File: config.mk
export PLATFORM = ihp-sg13g2
export DESIGN_NAME = mac_column_sequencer
export DESIGN_NICKNAME = d
export VERILOG_FILES = /design/src/rtl/mac_ctrl_pkg.sv /design/src/rtl/mac_column_sequencer.sv
export SDC_FILE = /design/constraint.sdc
export NUM_CORES = 1
export LEC_CHECK = 0
export ABC_AREA = 1
export BUFFER_PORTS_ARGS = -buffer_cell sg13g2_buf_2
export CORE_MARGIN = 22
export CORE_UTILIZATION = 34
export DETAILED_ROUTE_END_ITERATION = 16
export GPL_TIMING_DRIVEN = 0
export PLACE_DENSITY_LB_ADDON = 0.1
export SLEW_MARGIN = 20
export SYNTH_ARGS = -nofsm -noshare
export SYNTH_HDL_FRONTEND = slang
export SYNTH_SLANG_ARGS = --single-unit
File: constraint.sdc
create_clock -name clk -period 1.14 [get_ports clk]
set_clock_uncertainty 0.15 [all_clocks]
set_input_delay 0.228 -clock clk [delete_from_list [all_inputs] [get_ports clk]]
set_output_delay 0.228 -clock clk [all_outputs]
set_load 0.02 [all_outputs]
File: src/rtl/mac_ctrl_pkg.sv
// mac_ctrl_pkg
//   Types and default geometry shared between the weight-decoder column FIFO
//   and the per-MAC column sequencers of a PE row.
//   - seq_state_t : sequencer FSM states
//   - col_ctrl_t  : one per-bit-column control word at default geometry
//   - *_DEFAULT   : default tile geometry
package mac_ctrl_pkg;

  localparam int DATA_WIDTH_DEFAULT    = 8;
  localparam int VEC_LENGTH_DEFAULT    = 16;
  localparam int MUX_SEL_WIDTH_DEFAULT = $clog2(VEC_LENGTH_DEFAULT) + 1;
  localparam int ACT_SEL_W_DEFAULT     = (VEC_LENGTH_DEFAULT / 2) * (MUX_SEL_WIDTH_DEFAULT - 1);
  localparam int NUM_COLS_DEFAULT      = DATA_WIDTH_DEFAULT;

  typedef enum logic [1:0] {
    IDLE   = 2'd0,
    STREAM = 2'd1,
    DRAIN  = 2'd2,
    DONE   = 2'd3
  } seq_state_t;

  // Field order matches the concatenation order used on the col_* ports.
  typedef struct packed {
    logic [ACT_SEL_W_DEFAULT-1:0]     act_sel;
    logic [MUX_SEL_WIDTH_DEFAULT-1:0] hamming_sel;
    logic                             hamming_sign;
    logic [2:0]                       mul_const;
    logic                             is_shift_mul;
    logic [1:0]                       skip_zero;
  } col_ctrl_t;

endpackage

File: src/rtl/mac_column_sequencer.sv
// mac_column_sequencer
//   Walks one bit-serial MAC through a dot-product tile. After start it
//   accepts NUM_COLS column control words (LSB column first) from the weight
//   decoder FIFO, issues one MAC enable per accepted column, then one extra
//   enable (DRAIN) so the last partial sum reaches the accumulator, and
//   pulses done when the accumulated result is valid.
//
//   Ports
//     clk, reset            clock, synchronous active-high reset
//     start                 begin a tile (sampled only in IDLE)
//     start_load            1: seed accumulator from result_prev, 0: from zero
//     start_pooling         max-pool mode for this tile
//     busy                  high in every state except IDLE
//     col_valid/col_ready   column word handshake (ready only in STREAM)
//     col_*                 column control word from the decoder
//     mac_en                MAC pipeline enable
//     mac_load_accum        accumulator takes seed instead of feedback
//     mac_clear_prev        seed is zero rather than result_prev
//     mac_column_idx        shift of the column being issued
//     mac_is_msb            column being issued is the sign column
//     mac_is_pooling        pooling select for the whole tile
//     mac_* (pass-through)  col_* words forwarded combinationally
//     done                  one-cycle pulse, MAC result valid
module mac_column_sequencer
  import mac_ctrl_pkg::*;
#(
  parameter int DATA_WIDTH    = DATA_WIDTH_DEFAULT,
  parameter int VEC_LENGTH    = VEC_LENGTH_DEFAULT,
  parameter int MUX_SEL_WIDTH = $clog2(VEC_LENGTH) + 1,
  parameter int NUM_COLS      = DATA_WIDTH,
  parameter int COL_W         = $clog2(NUM_COLS)
) (
  input  logic                                         clk,
  input  logic                                         reset,
  input  logic                                         start,
  input  logic                                         start_load,
  input  logic                                         start_pooling,
  output logic                                         busy,
  input  logic                                         col_valid,
  output logic                                         col_ready,
  input  logic [(VEC_LENGTH/2)*(MUX_SEL_WIDTH-1)-1:0]  col_act_sel,
  input  logic [MUX_SEL_WIDTH-1:0]                     col_hamming_sel,
  input  logic                                         col_hamming_sign,
  input  logic [2:0]                                   col_mul_const,
  input  logic                                         col_is_shift_mul,
  input  logic [1:0]                                   col_skip_zero,
  output logic                                         mac_en,
  output logic                                         mac_load_accum,
  output logic                                         mac_clear_prev,
  output logic [2:0]                                   mac_column_idx,
  output logic                                         mac_is_msb,
  output logic                                         mac_is_pooling,
  output logic [(VEC_LENGTH/2)*(MUX_SEL_WIDTH-1)-1:0]  mac_act_sel,
  output logic [MUX_SEL_WIDTH-1:0]                     mac_hamming_sel,
  output logic                                         mac_hamming_sign,
  output logic [2:0]                                   mac_mul_const,
  output logic                                         mac_is_shift_mul,
  output logic [1:0]                                   mac_skip_zero,
  output logic                                         done
);

  localparam logic [COL_W-1:0] LAST_COL = COL_W'(NUM_COLS - 1);

  seq_state_t       state;
  logic [COL_W-1:0] col_cnt;
  logic             first_q;
  logic             load_q;
  logic             pool_q;
  logic             busy_q;
  logic             done_q;
  logic             fire;

  assign col_ready      = (state == STREAM);
  assign fire           = col_ready & col_valid;
  // DRAIN gives the last column's partial sum one more pipeline step.
  assign mac_en         = fire | (state == DRAIN);
  assign mac_column_idx = fire ? 3'(col_cnt) : 3'd0;
  assign mac_is_msb     = fire & (col_cnt == LAST_COL);
  // Column 0's partial sum lands in the accumulator on the enable after its fire.
  assign mac_load_accum = first_q & mac_en;
  assign mac_clear_prev = mac_load_accum & ~load_q;
  assign mac_is_pooling = pool_q & busy_q;
  assign busy           = busy_q;
  assign done           = done_q;

  assign mac_act_sel      = col_act_sel;
  assign mac_hamming_sel  = col_hamming_sel;
  assign mac_hamming_sign = col_hamming_sign;
  assign mac_mul_const    = col_mul_const;
  assign mac_is_shift_mul = col_is_shift_mul;
  assign mac_skip_zero    = col_skip_zero;

  always_ff @(posedge clk) begin
    if (reset) begin
      state   <= IDLE;
      col_cnt <= '0;
      first_q <= 1'b0;
      load_q  <= 1'b0;
      pool_q  <= 1'b0;
      busy_q  <= 1'b0;
      done_q  <= 1'b0;
    end else begin
      done_q <= 1'b0;
      unique case (state)
        IDLE: begin
          if (start) begin
            load_q  <= start_load;
            pool_q  <= start_pooling;
            col_cnt <= '0;
            busy_q  <= 1'b1;
            state   <= STREAM;
          end
        end
        STREAM: begin
          if (fire) begin
            col_cnt <= col_cnt + COL_W'(1);
            if (col_cnt == LAST_COL) state <= DRAIN;
          end
        end
        DRAIN: begin
          done_q <= 1'b1;
          state  <= DONE;
        end
        DONE: begin
          busy_q <= 1'b0;
          state  <= IDLE;
        end
        default: state <= IDLE;
      endcase
      // Set by column 0's fire, cleared by whichever enable follows it
      // (a stall in between keeps it pending).
      if (mac_en) first_q <= fire & (col_cnt == '0);
      else if (state == IDLE) first_q <= 1'b0;
    end
  end

endmodule

==> results of run 1 <==
[layout make-up]
cell class	count	area, sq um	area share
clock buffer	3	27.2	0.0123
tie	10	72.6	0.0327
sequential	10	497	0.224
inverter	13	79.8	0.0359
buffer	44	319	0.144
multi-input combinational	47	448	0.202
timing repair buffer	78	777	0.350
[routing by layer]
metal   part of all wire  vias up  wire length (um)  track usage
Metal1                 -      491                 -            -
Metal2              0.53      358              2700        0.152
Metal3              0.46        8              2350       0.0967
Metal4            0.0055        0                28            0
Metal5                 0        -                 0            0
[metrics by stage]
step,utilization,area [sq um]
final,0.593,2220
after global routing,0.593,2220
after CTS,0.558,2090
after detailed placement,0.516,1930
after global placement,0.516,1930
after floorplan,-,1390
[power breakdown]
part / switching (mW) / internal (mW)
logic: 0.138 / 0.118
registers: 0.0103 / 0.496
clock network: 0.0766 / 0.0525
[registers in the layout (all words and copies together) (netlist names)]
| name | cells |
|---|---|
| col_cnt | 3 |
| state | 2 |
| busy | 1 |
| done | 1 |
| first_q | 1 |
| load_q | 1 |
| pool_q | 1 |
[critical path: stages, from the launching register on]
cell	delay [ns]
dfrbpq_2	0.21
inv_4	0.04
nand3_1	0.07
buf_4	0.10
nand2_2	0.04
nand2_2	0.05
nor2_2	0.04
buf_2	0.10
[kinds of logic (layout without fill, tap and decap cells)]
family | after synthesis | in the layout | share of synthesized area
DFF | 10 | 10 | 0.370
AOI/OAI and AO/OA | 12 | 12 | 0.0822
buffers and inverters | 58 | 138 | 0.311
and+or+nand+nor | 35 | 35 | 0.232
other | 1 | 10 | 0.00548
[cells in the final DEF (no fill, tap or decap), types with 2 or more instances in the layout]
cell and count:
nor2b_2 2, tiehi 10, nand2_2 8, buf_8 6, dfrbpq_2 4, inv_1 10, buf_1 57, buf_2 61
nand3_1 6, dfrbpq_1 6, nor2_1 4, nand2_1 6, a21oi_1 8, nor2_2 7, inv_2 2, o21ai_1 4
[timing repair]
item,CTS,global route
setup buffers,8,10
gates resized for setup,14,7
setup endpoints to repair,7,8
pin swaps,1,3
hold endpoints to repair,0,0
[worst min path at each step]
stage	endpoint	slack, ns	cells past startpoint
global placement	pool_q	0.13	2
detailed placement	load_q	0.13	2
CTS	state[0]	0.07	2
global route	state[0]	0.07	2
finish	state[0]	0.08	2
floorplan	pool_q	0.12	2
==> metrics.md, run 1 <==
| Metric | Value |
|---|---|
| Well Taps | 0 |
| Distinct cells, synth | 18 |
| GRT Total Usage | 0.0604 |
| Clock tree buffer depth | 2 |
| Total power | 0.891 mW |
| Area added between synthesis and finish | 67.7% |
| Root Driver | buf_2 |
| Setup CP Type | flop to output pin |
| Cell Count Post-Placement | ~190 |
| Die Span X | 106 um |
| Core Region | ~3700 sq um |
| Starting DRT DRC Count | 48 |
| PnR worst setup slack | -0.0537 ns |
| Fraction of layout cells with a size suffix above 1 | 0.449 |
| Initial antenna violation count | 0 |
| Max-slew violations | 0 |
| RePlAce Congestion | roughly 0.61 |
| Slew @ Worst Pin | 0.135 ns |
| First-pass GRT wire length | 6830 um |
| R2r endpoint | col_cnt[1] |
| R2r setup slk | -0.01 ns |
| Vias in the first global route | 879 |
| Setup crit start kind | flop |
| FF-to-FF path depth | 8 |
| Final net count | about 260 |
| Min-delay src | reset |
| Initial core utilization | 0.354 |
| Max-Cap Viols | 0 |
| Synth area leaders | dfrbpq_1, buf_1, a21oi_1, nand2_1, nor2_1 |
| Setup slack at placement | 0.00237 ns |
| Vias per inst | approximately 4.2 |
| Warnings from Yosys | 1 |
| Finish-stage setup viols | 8 |
| Diode count | 0 |
| Final ANT Viol Nets | 0 |
| CP Capture Point | mac_clear_prev |
| Final Hold Fails | 0 |
| Max_slew headroom | 0.946 |
| TNS Setup | -0.305 ns |
| Worst-path fanout max | 5 |
| Register area share after synthesis | 0.370 |
| Io pins | 105 |
| Worst Setup End Kind | output pin |
| Main flop type after synthesis | dfrbpq_1 |
| WL/cell | 24.8 um |
| HP Class | input pin to flop |
| Clock Latency Late Sink | 0.17 ns |
| CTS tree | built |
| Synth cell count leaders | buf_1, inv_1, dfrbpq_1 |
| CP required | about 0.76 ns |
| DR pass1 iterations | 4 |
| Gr ovfl total | 0 |
| Row cnt | 16 |
| Critical Path Start | state[1] |
| Die Y | 106 um |
| Post-synth top area share | 0.370 |
| Post-Layout Cell Count | 205 |
| CP Data Arrival Time | 0.82 ns |
| Failing checks | setup timing |
| H-tree levels | 1 |
| Static Leak | 108 nW |
| Number of max-fanout violations in the final report | 0 |
| Worst hold margin | approximately 0.075 ns |
| Unrepaired setup endpoints after global routing | yes |
| Cells after Synth | ~120 |
| Peak VDD IR | 6.06 mV |
| Post-Syn Area | 1320 sq um |
| Port Buffers | 60 |
| Clock buffer count from CTS | 3 |
| Pwr dens | 401 nW/um^2 |
| Dominant cell by count in the synthesized netlist | buf_1 |
| Drt total wl | 5080 um |
| Synth area leader | dfrbpq_1 |
| Max Fclk | 838 MHz |
| Status | complete, but fails checks |
| Tcrit/Tclk final | 1.05 |
| Worst-path clk slew | 0.07 ns |
| Layout filler cell count | 226 |
| Seq cells post-synth | 10 |
| Cts hold-fix bufs | 0 |
| R2R Path Start | state[0] |
| Min Tclk post-route | 1.19 ns |
| # DRC | 0 |
| Die ar. | around 11,000 sq um |
| Syn_area_per_cell | 11.4 sq um |
| Hpwl dp | 4320 um |
| Total number of vias | between 800 and 900 |
| Largest net degree at the start of global routing | 9 |
| Clock sink count | 10 |
No activity file was read; power rests on OpenSTA's default activity.
==> run 2: changes to the inputs <==
--- a/config.mk
+++ b/config.mk
@@ -7,11 +7,11 @@
 export LEC_CHECK = 0
 export ABC_AREA = 1
 export BUFFER_PORTS_ARGS = -buffer_cell sg13g2_buf_2
-export CORE_MARGIN = 22
-export CORE_UTILIZATION = 34
+export CORE_AREA = 22 22 85 88
 export DETAILED_ROUTE_END_ITERATION = 16
+export DIE_AREA = 0 0 107 110
 export GPL_TIMING_DRIVEN = 0
-export PLACE_DENSITY_LB_ADDON = 0.1
+export PLACE_DENSITY = 0.8
 export SLEW_MARGIN = 20
 export SYNTH_ARGS = -nofsm -noshare
 export SYNTH_HDL_FRONTEND = slang
==> constraint.sdc (replaced) <==
create_clock -name clk -period 1.45 [get_ports clk]
set_clock_uncertainty 0.15 [all_clocks]
set_input_delay 0.29 -clock clk [delete_from_list [all_inputs] [get_ports clk]]
set_output_delay 0.29 -clock clk [all_outputs]
set_load 0.02 [all_outputs]
==> metrics.md, run 2 (synthesized netlist as in run 1, its figures left out) <==
| Metric | Value |
|---|---|
| Status | completed |
| Finish-stage setup viols | 0 |
| DR pass1 iterations | 4 |
| CP Cell Sequence | inv_4 > nand3_1 > buf_4 > nand2_2 > nand2_1 > nor2_1 > buf_2 |
| Metal4 wire length | between 50 and 60 um |
| WL/cell | 22.9 um |
| Hpwl dp | ~4000 um |
| Final Hold Fails | 0 |
| Vias in the first global route | 797 |
| Clock Latency Late Sink | 0.15 ns |
| CP Data Arrival Time | 0.88 ns |
| GRT Metal3 Usage | 0.0701 |
| Total number of vias | about 780 |
| Largest register FFs | 3 |
| Drt total wl | 4310 um |
| TNS Setup | 0 ns |
| Largest regs | col_cnt (3), state (2) |
| First-pass GRT wire length | roughly 6000 um |
| Gr busiest metal | Metal2 |
| Clock sink count | 10 |
| CP peak stage delay | between 0.2 and 0.25 ns |
| Diode count | 0 |
| Worst-path clk slew | 0.06 ns |
| CTS tree | built |
| CP top delay family | buffers and inverters |
| Port Buffers | 60 |
| Most frequent cells in the layout | buf_2, buf_1, inv_1, tiehi |
| Layout filler cell count | 265 |
| Unrepaired setup endpoints after global routing | no |
| Bufs and invs on worst path | 3 |
| Die Y | 110 um |
| GRT Total Usage | 0.0510 |
| Worst-path fanout max | 8 |
| Max Fclk | 758 MHz |
| Metal4 usage | 0 |
| Worst Setup End Kind | output pin |
| Total power | 0.661 mW |
| Area added between synthesis and finish | 48.4% |
| Register Area | 494 sq um |
| Well Taps | 0 |
| Initial core utilization | 0.328 |
| HP Class | flop to flop |
| RePlAce Congestion | 0.531 |
| Starting DRT DRC Count | 37 |
| Static Leak | between 100 and 150 nW |
| Vias per inst | 4.14 |
| Final ANT Viol Nets | 0 |
| CP required | 1.01 ns |
| Number of max-fanout violations in the final report | 0 |
| Final net count | 240 |
| Setup CP Type | flop to output pin |
| Post-CTS Setup Bufs | 0 |
| Slew @ Worst Pin | 0.129 ns |
| Post-cts repair resize count | 0 |
| Cts hold-fix bufs | 0 |
| Die ar. | 11,800 sq um |
| Gr ovfl total | 0 |
| H-tree levels | 1 |
| Metal2 usage | 0.142 |
| CP max-delay cell | dfrbpq_2 |
| Row cnt | 17 |
| Top reg by flops | col_cnt |
| Core Region | 4040 sq um |
| Clock tree buffer depth | 2 |
| Initial antenna violation count | 0 |
| Peak VDD IR | 1.27 mV |
| Pwr dens | approximately 340 nW/um^2 |
| Fraction of layout cells with a size suffix above 1 | 0.404 |
| # DRC | 0 |
| Max-slew violations | 0 |
| Tcrit/Tclk final | 0.910 |
| Most common cell after layout, fill and taps aside | buf_2 |
| Max_slew headroom | 0.948 |
| Clock buffer count from CTS | 3 |
| Metal2 WL | 2580 um |
| Root Driver | buf_2 |
| Min Tclk post-route | 1.32 ns |
| Io pins | between 100 and 150 |
| Wire length on Metal3 | 1680 um |
| Die Span X | 107 um |
| Max-Cap Viols | 0 |
| Setup crit start kind | flop |
| Area of the multi-input gates | 415 sq um |
| Largest net degree at the start of global routing | 9 |
-- run 2: cell types whose count changed in the layout (fill, tap and decap cells not counted), sizes merged --
cell / delta
buf: -17
-- run 2: through the flow --
step	util	cell area (sq um)	setup WS (ns)	instances	hold WS (ns)
after global placement	0.479	1930	0.185	185	0.127
after floorplan	-	1390	0.264	125	0.115
after CTS	0.485	1960	0.0503	188	0.141
final	0.486	1970	0.131	188	0.143
after detailed placement	0.479	1930	0.167	185	0.131
after global routing	0.486	1970	0.0212	188	0.151
-- run 2: layout make-up --
type,count,area share
Tie cell,10,0.0369
Timing Repair Buffer,60,0.277
Clock buffer,3,0.0139
Sequential cell,10,0.251
Buffer,45,0.170
Multi-Input combinational cell,47,0.211
Inverter,13,0.0397
-- run 2: path summary, 6_finish.rpt --
path             from              to  slack (ns)  cells after the start
max          state[1]  mac_clear_prev        0.13                      7
min            load_q          load_q        0.14                      2
max reg2reg  state[1]      col_cnt[1]        0.54                      6
min reg2reg    load_q          load_q        0.14                      2
-- run 2: metal layers --
metal,vias up,share of wire
Metal2,312,0.60
Metal5,-,0
Metal3,11,0.39
Metal4,0,0.012
Metal1,455,-
-- run 2: worst reg2reg max path, delay by kind of cell (launching register included) --
kind	cells	stage delay, ns
AND/OR/NAND/NOR	4	0.25
buffers and inverters	2	0.16
flip-flops	1	0.23
-- run 2: power by group --
part           internal (mW)  total [mW]  switching (mW)
logic                 0.0735       0.169          0.0958
clock network         0.0411      0.0946          0.0534
registers              0.389       0.397         0.00807
==> run 3: changes to the inputs <==
--- a/config.mk
+++ b/config.mk
@@ -11,7 +11,7 @@
 export DETAILED_ROUTE_END_ITERATION = 16
 export DIE_AREA = 0 0 107 110
 export GPL_TIMING_DRIVEN = 0
-export PLACE_DENSITY = 0.8
+export PLACE_DENSITY_LB_ADDON = 0.2
 export SLEW_MARGIN = 20
 export SYNTH_ARGS = -nofsm -noshare
 export SYNTH_HDL_FRONTEND = slang
==> metrics.md, run 3 (synthesized netlist as in run 1, its figures left out) <==
| Metric | Value |
|---|---|
| WL/cell | 25.5 um |
| CP Data Arrival Time | a little over 0.9 ns |
| Number of max-fanout violations in the final report | 0 |
| Post-CTS Setup Bufs | 0 |
| Well Taps | 0 |
| Static Leak | 140 nW |
| Min Tclk post-route | 1.36 ns |
| CP peak stage delay | 0.23 ns |
| Die Y | 110 um |
| Starting DRT DRC Count | 42 |
| Clock Latency Late Sink | about 0.17 ns |
| Metal4 wire length | 112 um |
| Drt total wl | between 4000 and 5000 um |
| Dpl cell area | around 1900 sq um |
| Total number of vias | 813 |
| Port Buffers | 60 |
| Max-Cap Viols | 0 |
| CP Cell Sequence | inv_4 > nand3_1 > buf_4 > nand2_2 > nand2_1 > nor2_1 > buf_2 |
| Die Span X | 107 um |
| CP required | 1.01 ns |
| Wire length on Metal3 | 2140 um |
| Hold path depth | 2 |
| Setup CP Type | flop to output pin |
| Post-cts repair resize count | 0 |
| Hpwl dp | 4390 um |
| R2r endpoint | col_cnt[1] |
| R2R Path Start | state[1] |
| DR pass1 iterations | 4 |
| Most common cell after layout, fill and taps aside | buf_2 |
| GRT Total Usage | 0.0562 |
| Io pins | between 100 and 150 |
| Peak VDD IR | 2.44 mV |
| Vias per inst | 4.32 |
| Finish-stage setup viols | 0 |
| CP max-delay cell | dfrbpq_1 |
| FF-to-FF path depth | 5 |
| Gr ovfl total | 0 |
| Clock buffer count from CTS | 3 |
| Post-route cell area | about 2000 sq um |
| Worst Setup End Kind | output pin |
| # DRC | 0 |
| Max_slew headroom | 0.944 |
| TNS Setup | 0 ns |
| Final Hold Fails | 0 |
| Min-delay src | reset |
| Cell Count Post-Placement | 185 |
| Clock sink count | 10 |
| Clock tree buffer depth | 2 |
| Initial core utilization | 0.328 |
| Status | completed |
| Worst-path clk slew | ~0.06 ns |
| Top reg by flops | col_cnt |
| Slew @ Worst Pin | ~0.14 ns |
| Tcrit/Tclk final | 0.937 |
| CTS tree | built |
| Largest register FFs | 3 |
| Area added between synthesis and finish | 48.2% |
| Bufs and invs on worst path | 3 |
| CP top delay family | buffers and inverters |
| First-pass GRT wire length | 6680 um |
| Initial antenna violation count | 0 |
| Setup crit start kind | flop |
| Worst-path fanout max | 8 |
| H-tree levels | 1 |
| Most frequent cells in the layout | buf_2, buf_1, inv_1, tiehi |
| R2r setup slk | 0.49 ns |
| Worst hold margin | 0.136 ns |
| Max-slew violations | 0 |
| Largest net degree at the start of global routing | 9 |
| Max Fclk | 736 MHz |
| Endpoint, Worst Hold | state[0] |
| Die ar. | 11,800 sq um |
| Row cnt | 17 |
| Post-Layout Cell Count | 188 |
| Root Driver | buf_2 |
| Final ANT Viol Nets | 0 |
| HP Class | input pin to flop |
| Diode count | 0 |
| Cts hold-fix bufs | 0 |
| Total power | between 0.6 and 0.7 mW |
| Largest regs | col_cnt (3), state (2) |
| Core Region | just over 4000 sq um |
| Unrepaired setup endpoints after global routing | no |
| Fraction of layout cells with a size suffix above 1 | 0.399 |
| RePlAce Congestion | 0.620 |
| Metal2 WL | 2540 um |
| Pwr dens | 344 nW/um^2 |
| Vias in the first global route | 869 |
| Final net count | between 200 and 250 |
[run 3: cell count changes in the layout (fill, tap and decap cells not counted)]
cell / before / now
dfrbpq_2: 2 / 1
dfrbpq_1: 8 / 9
[run 3: layout make-up]
cell class	count	area, sq um
buffer	45	334
clock buffer	3	27.2
fill	257	2080
inverter	13	78.0
multi-input combinational	47	415
sequential	10	492
tie	10	72.6
timing repair buffer	60	544
[run 3: routing by layer]
layer	GRT usage	share of wire
Metal4	0	0.023
Metal3	0.0895	0.45
Metal5	0	0
Metal2	0.141	0.53
[run 3: power breakdown]
| group | switching [mW] | internal [mW] | total (mW) |
|---|---|---|---|
| Sequential | 0.00824 | 0.388 | 0.397 |
| Clock | 0.0634 | 0.0414 | 0.105 |
| Combinational | 0.0992 | 0.0736 | 0.173 |
| Total | 0.171 | 0.503 | 0.674 |
[run 3: worst max path at each step]
stage                     slack (ns)  cells after the start       from              to
after floorplan                 0.26                      5  col_valid  mac_clear_prev
after global placement          0.20                      7  col_valid  mac_clear_prev
after detailed placement        0.16                      7  col_valid  mac_clear_prev
after CTS                       0.04                      6   state[0]  mac_clear_prev
after global routing            0.02                      7   state[1]  mac_clear_prev
final                           0.09                      7   state[1]  mac_clear_prev
[run 3: stage by stage]
stage          setup slack, ns   util
6_report                0.0917  0.486
4_1_cts                 0.0433  0.485
2_1_floorplan            0.264      -
3_5_place_dp             0.162  0.479
5_1_grt                 0.0209  0.486
3_3_place_gp             0.196  0.479
